$ cat src/rtl/accel_ctrl_pkg.sv
// Shared definitions for accelerator control blocks: join FSM encoding and
// the legal range of done-pulse sources a join can accept.
package accel_ctrl_pkg;

   localparam int unsigned NUM_SRC_MIN = 1;
   localparam int unsigned NUM_SRC_MAX = 16;

   typedef enum logic [1:0] {
      ST_IDLE  = 2'd0,
      ST_ARMED = 2'd1,
      ST_FIRE  = 2'd2
   } join_state_e;

endpackage

$ cat src/rtl/gen_done_join_done_sticky.sv
// One sticky done flag: loaded at window start from the coinciding pulse,
// accumulates masked pulses while the window is open, cleared otherwise.
module done_sticky (
   input  logic clk,
   input  logic rst,
   input  logic load,
   input  logic load_en,
   input  logic active,
   input  logic active_en,
   input  logic done,
   output logic sticky
);

   logic sticky_q;
   logic sticky_d;

   always_comb begin
      sticky_d = 1'b0;
      if (load) begin
         sticky_d = load_en & done;
      end else if (active) begin
         sticky_d = sticky_q | (active_en & done);
      end
   end

   always_ff @(posedge clk or posedge rst) begin
      if (rst) begin
         sticky_q <= 1'b0;
      end else begin
         sticky_q <= sticky_d;
      end
   end

   assign sticky = sticky_q;

endmodule

$ cat src/rtl/gen_done_join.sv
// Joins per-source done pulses of a tile into a single join_done pulse,
// with an optional window timeout and a wrapping completed-tile counter.
module gen_done_join
   import accel_ctrl_pkg::*;
#(
   parameter int NUM_SRC = 2,
   parameter int TO_W    = 20,
   parameter int CNT_W   = 16
) (
   input  logic               clk,
   input  logic               rst,
   input  logic               tile_start,
   input  logic [NUM_SRC-1:0] src_mask,
   input  logic [NUM_SRC-1:0] src_done,
   input  logic [TO_W-1:0]    timeout_cyc,
   output logic               join_done,
   output logic               join_timeout,
   output logic [NUM_SRC-1:0] pending,
   output logic               busy,
   output logic [CNT_W-1:0]   tile_cnt
);

   if ((NUM_SRC < NUM_SRC_MIN) || (NUM_SRC > NUM_SRC_MAX)) begin : g_bad_num_src
      $error("gen_done_join: NUM_SRC out of range");
   end

   join_state_e        state_q, state_d;
   logic [NUM_SRC-1:0] mask_q, mask_d;
   logic [TO_W-1:0]    to_lim_q, to_lim_d;
   logic [TO_W-1:0]    to_cnt_q, to_cnt_d;
   logic [CNT_W-1:0]   tile_cnt_q, tile_cnt_d;
   logic               join_timeout_q, join_timeout_d;

   logic [NUM_SRC-1:0] sticky;
   logic [TO_W-1:0]    to_cnt_inc;
   logic               armed;
   logic               start_join;
   logic               armed_join;
   logic               to_hit;

   assign armed = (state_q == ST_ARMED);

   for (genvar gi = 0; gi < NUM_SRC; gi++) begin : g_sticky
      done_sticky u_sticky (
         .clk      (clk),
         .rst      (rst),
         .load     (tile_start),
         .load_en  (src_mask[gi]),
         .active   (armed),
         .active_en(mask_q[gi]),
         .done     (src_done[gi]),
         .sticky   (sticky[gi])
      );
   end

   // A pulse coinciding with the start, or the last pulse of a window,
   // completes the join in its own cycle.
   assign start_join = &(~src_mask | src_done);
   assign armed_join = &(~mask_q | sticky | src_done);
   assign to_cnt_inc = to_cnt_q + TO_W'(1);
   assign to_hit     = (to_lim_q != '0) && (to_cnt_inc == to_lim_q);

   always_comb begin
      state_d        = state_q;
      mask_d         = mask_q;
      to_lim_d       = to_lim_q;
      to_cnt_d       = to_cnt_q;
      tile_cnt_d     = tile_cnt_q;
      join_timeout_d = 1'b0;

      if (tile_start) begin
         mask_d   = src_mask;
         to_lim_d = timeout_cyc;
         to_cnt_d = '0;
      end

      case (state_q)
         ST_IDLE: begin
            if (tile_start) begin
               state_d = start_join ? ST_FIRE : ST_ARMED;
            end
         end
         ST_ARMED: begin
            if (tile_start) begin
               state_d = start_join ? ST_FIRE : ST_ARMED;
            end else if (armed_join) begin
               state_d = ST_FIRE;
            end else begin
               to_cnt_d = to_cnt_inc;
               if (to_hit) begin
                  state_d        = ST_IDLE;
                  join_timeout_d = 1'b1;
               end
            end
         end
         ST_FIRE: begin
            tile_cnt_d = tile_cnt_q + CNT_W'(1);
            if (tile_start) begin
               state_d = start_join ? ST_FIRE : ST_ARMED;
            end else begin
               state_d = ST_IDLE;
            end
         end
         default: state_d = ST_IDLE;
      endcase
   end

   always_ff @(posedge clk or posedge rst) begin
      if (rst) begin
         state_q        <= ST_IDLE;
         mask_q         <= '0;
         to_lim_q       <= '0;
         to_cnt_q       <= '0;
         tile_cnt_q     <= '0;
         join_timeout_q <= 1'b0;
      end else begin
         state_q        <= state_d;
         mask_q         <= mask_d;
         to_lim_q       <= to_lim_d;
         to_cnt_q       <= to_cnt_d;
         tile_cnt_q     <= tile_cnt_d;
         join_timeout_q <= join_timeout_d;
      end
   end

   assign join_done    = (state_q == ST_FIRE);
   assign join_timeout = join_timeout_q;
   assign busy         = armed;
   assign pending      = armed ? (mask_q & ~sticky) : '0;
   assign tile_cnt     = tile_cnt_q;

endmodule

$ cat config.mk
export PLATFORM = ihp-sg13g2
export DESIGN_NAME = gen_done_join
export DESIGN_NICKNAME = d
export VERILOG_FILES = /design/src/rtl/accel_ctrl_pkg.sv /design/src/rtl/gen_done_join_done_sticky.sv /design/src/rtl/gen_done_join.sv
export SDC_FILE = /design/constraint.sdc
export NUM_CORES = 1
export LEC_CHECK = 0
export BUFFER_PORTS_ARGS = -buffer_cell sg13g2_buf_2
export CORE_MARGIN = 20
export CORE_UTILIZATION = 38
export DETAILED_ROUTE_END_ITERATION = 10
export PLACE_DENSITY_LB_ADDON = 0.12
export SYNTH_ARGS = -nofsm -noshare
export SYNTH_HDL_FRONTEND = slang
export SYNTH_SLANG_ARGS = --single-unit
$ cat constraint.sdc
create_clock -name clk -period 1.71 [get_ports clk]
set_input_delay 0 -clock clk [delete_from_list [all_inputs] [get_ports clk]]
set_output_delay 0 -clock clk [all_outputs]
set_load 0.1 [all_outputs]
## Word level (Yosys, flattened, before mapping)

Cells that the tools add are included.

| word-level totals | value |
|---|---|
| word-level logic and storage cells | 54 |
| output and inout bits | 21 |
| bits in registers | 63 |
| input bits | 27 |

| operators by class | value |
|---|---|
| equality and inequality tests | 5 |
| add/sub/neg operators | 2 |
| bitwise logic cells | 13 |
| reductions and logical operators | 6 |
| mux-type cells | 20 |

Operators by type and width:

| kind | count |
|---|---|
| 2-to-1 mux 20 bit | 4 |
| adder 20 x 1 -> 20 bit (second input constant) | 1 |
| == test 20 bit | 1 |
| nonzero test 20 bit | 1 |
| adder 16 x 1 -> 16 bit (second input constant) | 1 |
| 2-to-1 mux 2 bit | 7 |
| 2-to-1 mux 1 bit | 8 |
| NOT 2 bit | 3 |
| bitwise OR 2 bit | 3 |
| case mux 2 bit (3 select lines) | 1 |
| AND reduction 2 bit | 3 |
| bitwise AND 1 bit | 4 |
| != test 4 x 2 -> 1 bit (second input constant) | 1 |
| bitwise AND 2 bit | 1 |
| == test 2 x 1 -> 1 bit (second input constant) | 1 |
| == test 2 bit (second input constant) | 1 |
| zero test 2 bit | 1 |
| != test 2 bit (second input constant) | 1 |
| bitwise OR 1 bit | 2 |
| logical AND 1 bit | 1 |

## Longest topological paths before layout

Gate-level depths: netlist of run 1.

| depth | value |
|---|---|
| depth in word-level cells | 7 |
| mapped depth | 8 |
| gate-level depth less buffers | 6 |

## Hierarchy

A second synthesis of run 1 with hierarchy kept.

| second synthesis, totals | value |
|---|---|
| cell total of the unflattened synthesis | 335 |
| area total of the unflattened synthesis | 6,010.9 µm² |

Modules (own cells, without submodules):

| module | seq. area each (µm²) | instances | area an instance (µm²) | cells each |
|---|---|---|---|---|
| gen_done_join | 2,988.3 | 1 | 5,815.0 | 321 |
| done_sticky | 49.0 | 2 | 98.0 | 7 |

## Worst setup path after synthesis of run 1

OpenSTA, ideal clock, no wires.

| timing | value |
|---|---|
| path type | register -> register |
| from | register tile_cnt_q[0], in the netlist tile_cnt[0] |
| to | register tile_cnt_q[15], in the netlist tile_cnt[15] |
| stages on the path, launching flop included | 7 |
| setup time | 137 ps |
| path buffers | 0 |
| setup slack | 23 ps |
| clock period less this slack | 1,687 ps |
| data required time | 1,573 ps |
| arrival time | 1,549 ps |
| cell sequence | dfrbpq_1 -> inv_1 -> nor4_2 -> and4_1 -> and4_1 -> nand3_1 -> xnor2_1 |

| between the ends | value |
|---|---|
| word-level cells in the longest chain between the ends | 1 |

RTL lines:

| element | RTL line | RTL |
|---|---|---|
| start, declared | gen_done_join.sv:31 | `logic [CNT_W-1:0] tile_cnt_q, tile_cnt_d;` |
| start signal, assigned | gen_done_join.sv:121 | `tile_cnt_q <= tile_cnt_d;` |
| adder 16 x 1 -> 16 bit | gen_done_join.sv:97 | `tile_cnt_d = tile_cnt_q + CNT_W'(1);` |

Every way passes these cells.
A chain may end at the register's enable or synchronous reset.

## Worst setup path in the final report of run 1

| timing | value |
|---|---|
| from | register to_cnt_q[1] |
| to | register join_timeout_q, in the netlist join_timeout |

| between the ends | value |
|---|---|
| word-level cells in the longest chain between the ends | 7 |

RTL lines:

| element | RTL line | RTL |
|---|---|---|
| start, declared | gen_done_join.sv:30 | `logic [TO_W-1:0] to_cnt_q, to_cnt_d;` |
| start signal, assigned | gen_done_join.sv:120 | `to_cnt_q <= to_cnt_d;` |
| adder 20 x 1 -> 20 bit | gen_done_join.sv:60 | `assign to_cnt_inc = to_cnt_q + TO_W'(1);` |
| == test 20 bit | gen_done_join.sv:61 | `assign to_hit = (to_lim_q != '0) && (to_cnt_inc == to_lim_q);` |
| logical AND 1 bit | gen_done_join.sv:61 |  |
| 2-to-1 mux 1 bit | gen_done_join.sv:90 | `if (to_hit) begin` |
| 2-to-1 mux 1 bit | gen_done_join.sv:86 | `end else if (armed_join) begin` |
| 2-to-1 mux 1 bit | gen_done_join.sv:84 | `if (tile_start) begin` |
| 2-to-1 mux 1 bit | gen_done_join.sv:77 | `case (state_q)` |
| via join_timeout_d | gen_done_join.sv:32 | `logic join_timeout_q, join_timeout_d;` |
| end signal, assigned | gen_done_join.sv:122 | `join_timeout_q <= join_timeout_d;` |
| end, declared | gen_done_join.sv:32 |  |

The timed path passes the listed nets, and every way through them passes these cells.

==> impl_metrics.csv, run 1 <==
group,metric,value,unit
status,outcome,"finished, violations left",
status,violations,"max-fanout violations",
critical_path,crit_required,1.92,ns
worst_hold_path,whs_path_depth,5,
yosys,synth_top_cell_area_share,0.502,
route,post_drt_wl_per_cell,25.3,µm
route,dr_wl_metal3,4990,µm
timing,setup_viol,0,
critical_path,cp_num_buf_inv,0,
timing,hold_slack,0.0496,ns
cells_and_area,nets,481,
critical_path,cp_top_family,"simple AND/OR/NAND/NOR gates",
yosys,synth_cell_types,28,
cts,cts_setup_buffers,0,
cts,cts_tree,"built",
pwr,power_leakage,531,nW
grt,grt_pass1_wl,18200,µm
cts,cts.reportedPaths.clkPinSlew,0.03,ns
critical_path,crit_slowest_cell,"nor4_1",
critical_path,r2r_start,"to_cnt_q[1]",
floorplan,fp.dieH,167,µm
timing,min_period_over_period,0.900,
route,metal2_length,6320,µm
yosys,synth_flop_cell,"dfrbpq_1",
grt,grt_pass1_vias,2791,
yosys,yosys.area.top_type,"dfrbpq_1",
route,vias,2684,
timing,drv_fanout,1,
cts,insertion_delay,0.34,ns
yosys,ys_seq_elements,63,
critical_path,start_kind,"register",
run,max_cap_viol_count,0,
cts,htree_levels,4,
cts,ctsResizeCount,0,
grt,track_usage,0.0574,
timing,clock.fmax,0.650,GHz
route,top_layer,"Metal4",
yosys,syn_inst,342,
critical_path,startpoint,"to_cnt_q[1]",
critical_path,crit_chain,"nand4_1 > nor4_1 > mux2_1 > nand4_1 > nor3_1 > and4_1",
worst_hold_path,hp-start,"src_done[0]",
yosys,ys_top_cells_by_area,"dfrbpq_1 50%, mux2_1 7.7%, xnor2_1 6.1%",
floorplan,nWellTaps,0,
critical_path,worst-r2r-cell-count,6,
cells_and_area,n_fill_cell,875,
pwr,power.density,519,nW/µm²
worst_hold_path,hold_class,"in -> reg",
critical_path,path_common_cell,"nand4_1",
yosys,ys_top_cells_by_count,"63 x dfrbpq_1, 31 x nor2_1, 26 x mux2_1, 26 x nand2_1, 26 x xnor2_1",
yosys,synth_warnings,1,
timing,layout_setup_ws,0.172,ns
cts,clock-sinks,63,
route,drc,0,
timing,fin_skew,0.00686,ns
floorplan,die-area,28000,µm²
timing,relSlewSlack,0.882,
critical_path,cp_max_fo,8,
grt,antenna_found_initial,0,
route,viasPerCell,5.92,
floorplan,io_pins,48,
yosys,yosysSeqAreaShare,0.502,
cells_and_area,layout-drive-gt1-share,0.152,
place,place_worst_setup_slack,0.170,ns
yosys,synth_fp_nets,369,
cells_and_area,stdcell_count,453,
grt,grt_overflow,0,
route,ant_nets,0,
place,gp_congestion,0.496,
route,route.metal4.wl,148,µm
critical_path,crit_type,"reg -> reg",
floorplan,initial_core_util,0.401,
critical_path,path_depth,6,
place,dp.final_hpwl,8680,µm
place,dp_cells,404,
critical_path,slowest_delay,0.29,ns
cells_and_area,areaGrowthSynthToFinish,23.2,%
timing,finalMaxSlewViolations,0,
cts,cts_buffer_depth,2,
pwr,max-vdd-ir-drop,11.5,mV
cts,numCtsBuffers,17,
timing,hold_viol_final,0,
floorplan,dieWidth,167,µm
route,drtPass1Iterations,4,
critical_path,r2r_slack,0.17,ns
timing,tightest_slew,0.295,ns
cells_and_area,n_antenna_cell,0,
grt,grt_max_degree,17,
floorplan,core_region_area,15300,µm²
route,drt_first_iter_violations,139,
place,portBuffers,47,
critical_path,cp-end-kind,"register",
cts,clock_tree.root_cell,"buf_4",
route,wirelength,11500,µm
yosys,syn_area_per_cell,18.0,µm²
timing,finalSetupTns,0,ns
yosys,synth_most_common_cell,"dfrbpq_1",
yosys,synth_area,6150,µm²
critical_path,critical_path_arrival,1.75,ns
timing,rsz0062_at_grt,"false",
timing,period_needed,1.54,ns
floorplan,rows,32,
[repair_timing]
item	CTS	global route
endpoints found under the hold margin	27	0
hold buffers	31	0
endpoints found under the setup margin	0	0
[cells in the final DEF (no fill, tap or decap), drive strengths merged, types with 10 or more instances in the layout]
cell type	instances
nor4	17
and2	10
xnor2	26
inv	16
o21ai	10
buf	88
nand3	12
nor2	31
dfrbpq	63
nand2	26
mux2	26
nand4	14
xor2	24
dlygate4sd3	31
[sequential cells by signal, summed over array words and instances, names as in the netlist]
name                      count
state_q                       2
to_cnt_q                     20
g_sticky.u_sticky.sticky      2
join_timeout                  1
tile_cnt                     16
mask_q                        2
to_lim_q                     20
[cell type report]
type	instances	area, µm²	share of cell area
timing repair buffer	102	1110	0.147
sequential	63	3090	0.407
clock inverter	1	5.44	0.000718
clock buffer	17	392	0.0517
inverter	15	81.6	0.0108
multi-input combinational	255	2900	0.383
[per-layer routing]
| metal | GRT usage | vias up |
|---|---|---|
| Metal1 | - | 1459 |
| Metal2 | 0.148 | 1200 |
| Metal3 | 0.0890 | 25 |
| Metal4 | 0 | 0 |
| Metal5 | 0 | - |
[worst paths after layout]
check / end
worst max-delay path: join_timeout
worst min-delay path: state_q[0]
worst max register to register: join_timeout
worst min register to register: tile_cnt[15]
max in group asynchronous: tile_cnt[1]
min in group asynchronous: tile_cnt[7]
[stage by stage]
| step | instance area [µm²] | utilization | total power [W] |
|---|---|---|---|
| final | 7580 | 0.494 | 0.00394 |
| after global routing | 7580 | 0.494 | 0.00408 |
| after CTS | 7580 | 0.494 | 0.00396 |
| after detailed placement | 6670 | 0.435 | 0.00279 |
| after global placement | 6670 | 0.435 | 0.00279 |
| after floorplan | 6150 | - | 0.00265 |
[worst reg2reg max path: cells and delay by family, from the launching register on]
family           cells  stage delay, ns
AND/OR/NAND/NOR      5            0.99
flip-flops           1            0.25
multiplexers         1            0.18
[cell families (layout without fill, tap and decap cells)]
logic type	count (synthesis)	in the layout	synth area share
simple gates	154	154	0.235
flops	63	63	0.502
buf+inv	24	135	0.0268
compound gates	25	25	0.0416
mux	26	26	0.0767
xor+xnor	50	50	0.118
[where the power goes]
group	internal, W	total [W]	switching [W]
Sequential	0.00214	0.00221	0.0000780
Combinational	0.000208	0.000597	0.000389
Clock	0.000706	0.00113	0.000419
(Power assumes the default switching activity.)
==> inputs of run 2 (changes only) <==
- clock period: 1.71 -> 1.6 ns (I/O delays scaled with it)
==> run 2 against run 1 <==
The run still ends with max-fanout violations unresolved. Cell area rose by 0.48%. Combinational power rose by 6.4%. Core utilization rose by 0.24 points. Global-route usage barely moved. Final cell count rose by 1.5%. Wire length rose by 1.3%. Register-to-register slack got worse by 0.05 ns. Non-clock buffer count rose by 7. Clock-buffer cell count did not move. Sequential power rose by 7%. Maximum frequency rose by 4.2%. Critical path type unchanged. Largest power group unchanged.
==> impl_metrics.csv, run 2 (synthesized netlist as in run 1, its figures left out) <==
group,metric,value,unit
cells_and_area,n_antenna_cell,0,
timing,finalMaxSlewViolations,0,
pwr,power.density,552,nW/µm²
timing,tightest_slew,0.350,ns
floorplan,nWellTaps,0,
critical_path,rr_endpoint,"join_timeout",
cells_and_area,multiInputGateArea,2900,µm²
critical_path,cp-end-kind,"register",
cells_and_area,final_common_cell,"dfrbpq_1",
cts,cts_tree,"built",
cts,cts_buffer_depth,2,
critical_path,endpoint,"join_timeout",
timing,clock.fmax,0.677,GHz
route,viasPerCell,5.95,
timing,setup_viol,0,
cells_and_area,areaGrowthSynthToFinish,23.8,%
grt,grt_max_degree,17,
pwr,total_power,0.00420,W
route,drtPass1Iterations,4,
cells_and_area,stdcell_count,460,
timing,hold_viol_final,0,
critical_path,r2r_start,"to_cnt_q[1]",
critical_path,crit_required,1.82,ns
floorplan,io_pins,48,
route,post_drt_wl_per_cell,25.2,µm
place,gp_congestion,0.489,
place,portBuffers,47,
cts,insertion_delay,0.33,ns
cells_and_area,layout-drive-gt1-share,0.154,
critical_path,start_kind,"register",
cells_and_area,n_fill_cell,903,
route,ant_nets,0,
floorplan,fp.dieH,167,µm
cells_and_area,fin_area,7610,µm²
grt,grt_overflow,0,
cts,clock-sinks,63,
timing,drv_fanout,1,
route,drt_first_iter_violations,110,
status,outcome,"finished, violations left",
floorplan,rows,32,
worst_hold_path,hold_class,"in -> async",
route,vias,2735,
critical_path,r2r_slack,0.12,ns
run,max_cap_viol_count,0,
floorplan,initial_core_util,0.401,
critical_path,critical_path_arrival,1.69,ns
timing,relSlewSlack,0.860,
grt,grt_pass1_wl,18400,µm
critical_path,crit_type,"reg -> reg",
place,placed_cell_area,6740,µm²
timing,min_period_over_period,0.923,
route,drc,0,
timing,rsz0062_at_grt,"false",
cts,cts.reportedPaths.clkPinSlew,0.03,ns
cells_and_area,nets,488,
cts,ctsResizeCount,0,
cells_and_area,post-route-util,0.497,
cells_and_area,seqCellArea,3090,µm²
critical_path,startpoint,"to_cnt_q[1]",
critical_path,worst-r2r-cell-count,6,
cts,htree_levels,4,
critical_path,cp_max_fo,8,
cts,clock_tree.root_cell,"buf_4",
floorplan,die-area,28000,µm²
timing,hold_slack,0.0327,ns
status,violations,"max-fanout violations",
grt,antenna_found_initial,0,
pwr,power_leakage,523,nW
pwr,max-vdd-ir-drop,8.15,mV
place,dp_cells,413,
cts,numCtsBuffers,17,
floorplan,dieWidth,167,µm
grt,grt_pass1_vias,2867,
timing,fin_skew,0.00582,ns
timing,period_needed,1.48,ns
grt,track_usage,0.0579,
cells_and_area,layout_common_cells,"63 x dfrbpq_1, 50 x buf_2, 31 x nor2_1, 30 x buf_1, 29 x dlygate4sd3_1",
place,dp.final_hpwl,8970,µm
route,wirelength,11600,µm
floorplan,core_region_area,15300,µm²
[run 2: changes by cell type in the layout (fill, tap and decap cells not counted), sizes merged]
cell,delta
buf,+9
dlygate4sd3,-2
[run 2: cell type report]
class / count / area share
timing repair buffer: 109 / 0.150
clock inverter: 1 / 0.000715
clock buffer: 17 / 0.0515
multi-input combinational: 255 / 0.381
inverter: 15 / 0.0112
sequential: 63 / 0.405
[run 2: per-stage QoR]
stage          setup TNS [ns]  setup slack, ns
6_report                    0            0.123
5_1_grt                     0           0.0321
4_1_cts                     0            0.156
3_5_place_dp                0            0.163
3_3_place_gp                0            0.207
2_1_floorplan         -0.0197          -0.0197
[run 2: layer usage]
layer / track usage / wire [µm] / vias to the layer above / part of all wire
Metal1: - / - / 1475 / -
Metal2: 0.146 / 6350 / 1227 / 0.55
Metal3: 0.0922 / 5120 / 33 / 0.44
Metal4: 0 / 138 / 0 / 0.012
Metal5: 0 / 0 / - / 0
[run 2: worst min-delay path by stage]
stage,slack (ns),depth (start not counted),end
6_report,0.03,2,to_lim_q[6]
5_1_grt,0.03,2,g_sticky[0].u_sticky.sticky
4_1_cts,0.02,2,to_lim_q[6]
3_5_place_dp,0.17,3,to_lim_q[8]
3_3_place_gp,0.16,3,to_lim_q[8]
2_1_floorplan,0.1,2,to_lim_q[3]
[run 2: what timing repair did]
action,in CTS,in global routing
hold buffers,29,0
setup buffers,0,0
hold endpoints to repair,29,0
endpoints found under the setup margin,0,0
[run 2: power by group]
part / switching (W) / total [W] / internal [W]
registers: 0.0000833 / 0.00237 / 0.00228
logic: 0.000414 / 0.000635 / 0.000220
clock network: 0.000447 / 0.00120 / 0.000753
[run 2: critical path, stage by stage, from the launching register on]
cell and delay, ns:
dfrbpq_1 0.26, nand4_1 0.23, nor4_1 0.27, mux2_1 0.17, nand4_1 0.15, nor3_1 0.11
and4_1 0.17
==> inputs of run 3 (changes only) <==
- CORE_UTILIZATION: 38 -> 35
==> run 3 against run 2 <==
The flow still finishes with violations (max-fanout violations). Setup slack lost 0.012 ns. Non-clock buffer count decreased by 5. Critical path depth stayed put. Die area up 6.5%. Clock power barely moved. Worst hold slack worse by 0.0024 ns. Critical endpoint unchanged. Highest routed layer unchanged.
==> impl_metrics.csv, run 3 (synthesized netlist as in run 1, its figures left out) <==
group,metric,value,unit
place,dp.final_hpwl,9030,µm
critical_path,crit_type,"reg -> reg",
floorplan,fp.dieH,173,µm
floorplan,initial_core_util,0.363,
cts,cts.reportedPaths.clkPinSlew,0.03,ns
timing,hold_slack,0.0303,ns
critical_path,cp-end-kind,"register",
route,viasPerCell,5.99,
route,post_drt_wl_per_cell,26.5,µm
run,max_cap_viol_count,0,
cells_and_area,nets,483,
timing,tightest_slew,0.294,ns
timing,relSlewSlack,0.883,
cells_and_area,layout_common_cells,"63 x dfrbpq_1, 49 x buf_2, 31 x nor2_1, 28 x dlygate4sd3_1, 27 x buf_1",
grt,use_metal4,0,
critical_path,crit_slowest_cell,"dfrbpq_1",
worst_hold_path,hold_class,"in -> reg",
status,violations,"max-fanout violations",
timing,fin_skew,0.0125,ns
route,vias,2724,
critical_path,crit_required,1.81,ns
pwr,power_leakage,633,nW
timing,clock.fmax,0.672,GHz
floorplan,io_pins,48,
cts,cts_tree,"built",
floorplan,rows,34,
grt,track_usage,0.0579,
grt,grtUsagemetal3,0.0894,
route,metal2_length,6850,µm
grt,busiest_layer,"Metal2",
timing,period_needed,1.49,ns
grt,grt_max_degree,17,
floorplan,core_region_area,17000,µm²
route,route.metal4.wl,70,µm
route,drc,0,
floorplan,die-area,29800,µm²
grt,use_metal2,0.149,
cells_and_area,n_antenna_cell,0,
place,portBuffers,47,
critical_path,slowest_delay,0.28,ns
route,ant_nets,0,
critical_path,r2r_slack,0.11,ns
timing,layout_setup_ws,0.111,ns
critical_path,crit_chain,"nand4_1 > nor4_1 > mux2_1 > nand4_1 > nor3_1 > and4_1",
place,place_worst_setup_slack,0.136,ns
critical_path,critical_path_arrival,1.69,ns
cells_and_area,areaGrowthSynthToFinish,23.0,%
grt,grt_pass1_vias,2946,
route,dr_wl_metal3,5120,µm
pwr,max-vdd-ir-drop,16.7,mV
grt,grt_pass1_wl,19000,µm
floorplan,nWellTaps,0,
critical_path,path_common_cell,"nand4_1",
critical_path,cp_top_family,"simple AND/OR/NAND/NOR gates",
critical_path,cp_max_fo,8,
grt,antenna_found_initial,0,
cells_and_area,post-route-util,0.446,
timing,drv_fanout,1,
timing,hold_viol_final,0,
route,wirelength,12000,µm
critical_path,cp_num_buf_inv,0,
pwr,power.density,555,nW/µm²
status,outcome,"finished, violations left",
grt,grt_overflow,0,
cts,insertion_delay,0.34,ns
cts,clock-sinks,63,
timing,rsz0062_at_grt,"false",
cts,clock_tree.root_cell,"buf_4",
timing,min_period_over_period,0.931,
route,drt_first_iter_violations,119,
critical_path,start_kind,"register",
cts,htree_levels,4,
place,gp_congestion,0.491,
floorplan,dieWidth,173,µm
timing,finalMaxSlewViolations,0,
cts,numCtsBuffers,17,
route,drtPass1Iterations,4,
cts,ctsResizeCount,0,
cells_and_area,final_common_cell,"dfrbpq_1",
timing,setup_viol,0,
cells_and_area,layout-drive-gt1-share,0.154,
cts,cts_buffer_depth,2,
==> run 3: worst register-to-register path, stage delays in order, from the launching register on <==
cell	delay, ns
dfrbpq_1	0.28
nand4_1	0.22
nor4_1	0.25
mux2_1	0.16
nand4_1	0.15
nor3_1	0.11
and4_1	0.18
==> run 3: layer usage <==
metal   vias up  share of wire
Metal1     1469              -
Metal2     1233           0.57
Metal3       22           0.43
Metal4        0         0.0058
Metal5        -              0
==> run 3: power by group <==
| group | internal (W) | total, W | switching, W |
|---|---|---|---|
| clock | 0.000754 | 0.00120 | 0.000445 |
| combinational | 0.000217 | 0.000635 | 0.000418 |
| sequential | 0.00228 | 0.00237 | 0.0000861 |
| total | 0.00325 | 0.00420 | 0.000948 |
==> run 3: final timing paths <==
| kind | from | end | cells after the start |
|---|---|---|---|
| max reg2reg | to_cnt_q[1] | join_timeout | 6 |
| min reg2reg | tile_cnt[15] | tile_cnt[15] | 1 |
| max | to_cnt_q[1] | join_timeout | 6 |
| min in group asynchronous | rst | mask_q[1] | 2 |
| min | src_done[0] | state_q[1] | 4 |
| max in group asynchronous | rst | join_timeout | 4 |
==> run 3: metrics by stage <==
| stage | setup TNS [ns] | total power (W) | cell area [µm²] | cells |
|---|---|---|---|---|
| global placement | 0 | 0.00299 | 6710 | 409 |
| CTS | 0 | 0.00425 | 7570 | 455 |
| floorplan | -0.0197 | 0.00283 | 6150 | 342 |
| detailed placement | 0 | 0.00299 | 6710 | 409 |
| finish | 0 | 0.00420 | 7570 | 455 |
| global route | 0 | 0.00436 | 7570 | 455 |
==> run 3: repair_timing <==
action,CTS,global route
setup buffers,0,0
endpoints found under the setup margin,0,1
hold buffers,28,0
hold endpoints to repair,29,0
==> run 3: area by class of cell <==
type | count | area, µm²
Inverter | 15 | 85.3
Fill cell | 1009 | 9400
Sequential cell | 63 | 3090
Timing Repair Buffer | 104 | 1100
Clock buffer | 17 | 392
Multi-Input combinational cell | 255 | 2900
Clock inverter | 1 | 5.44
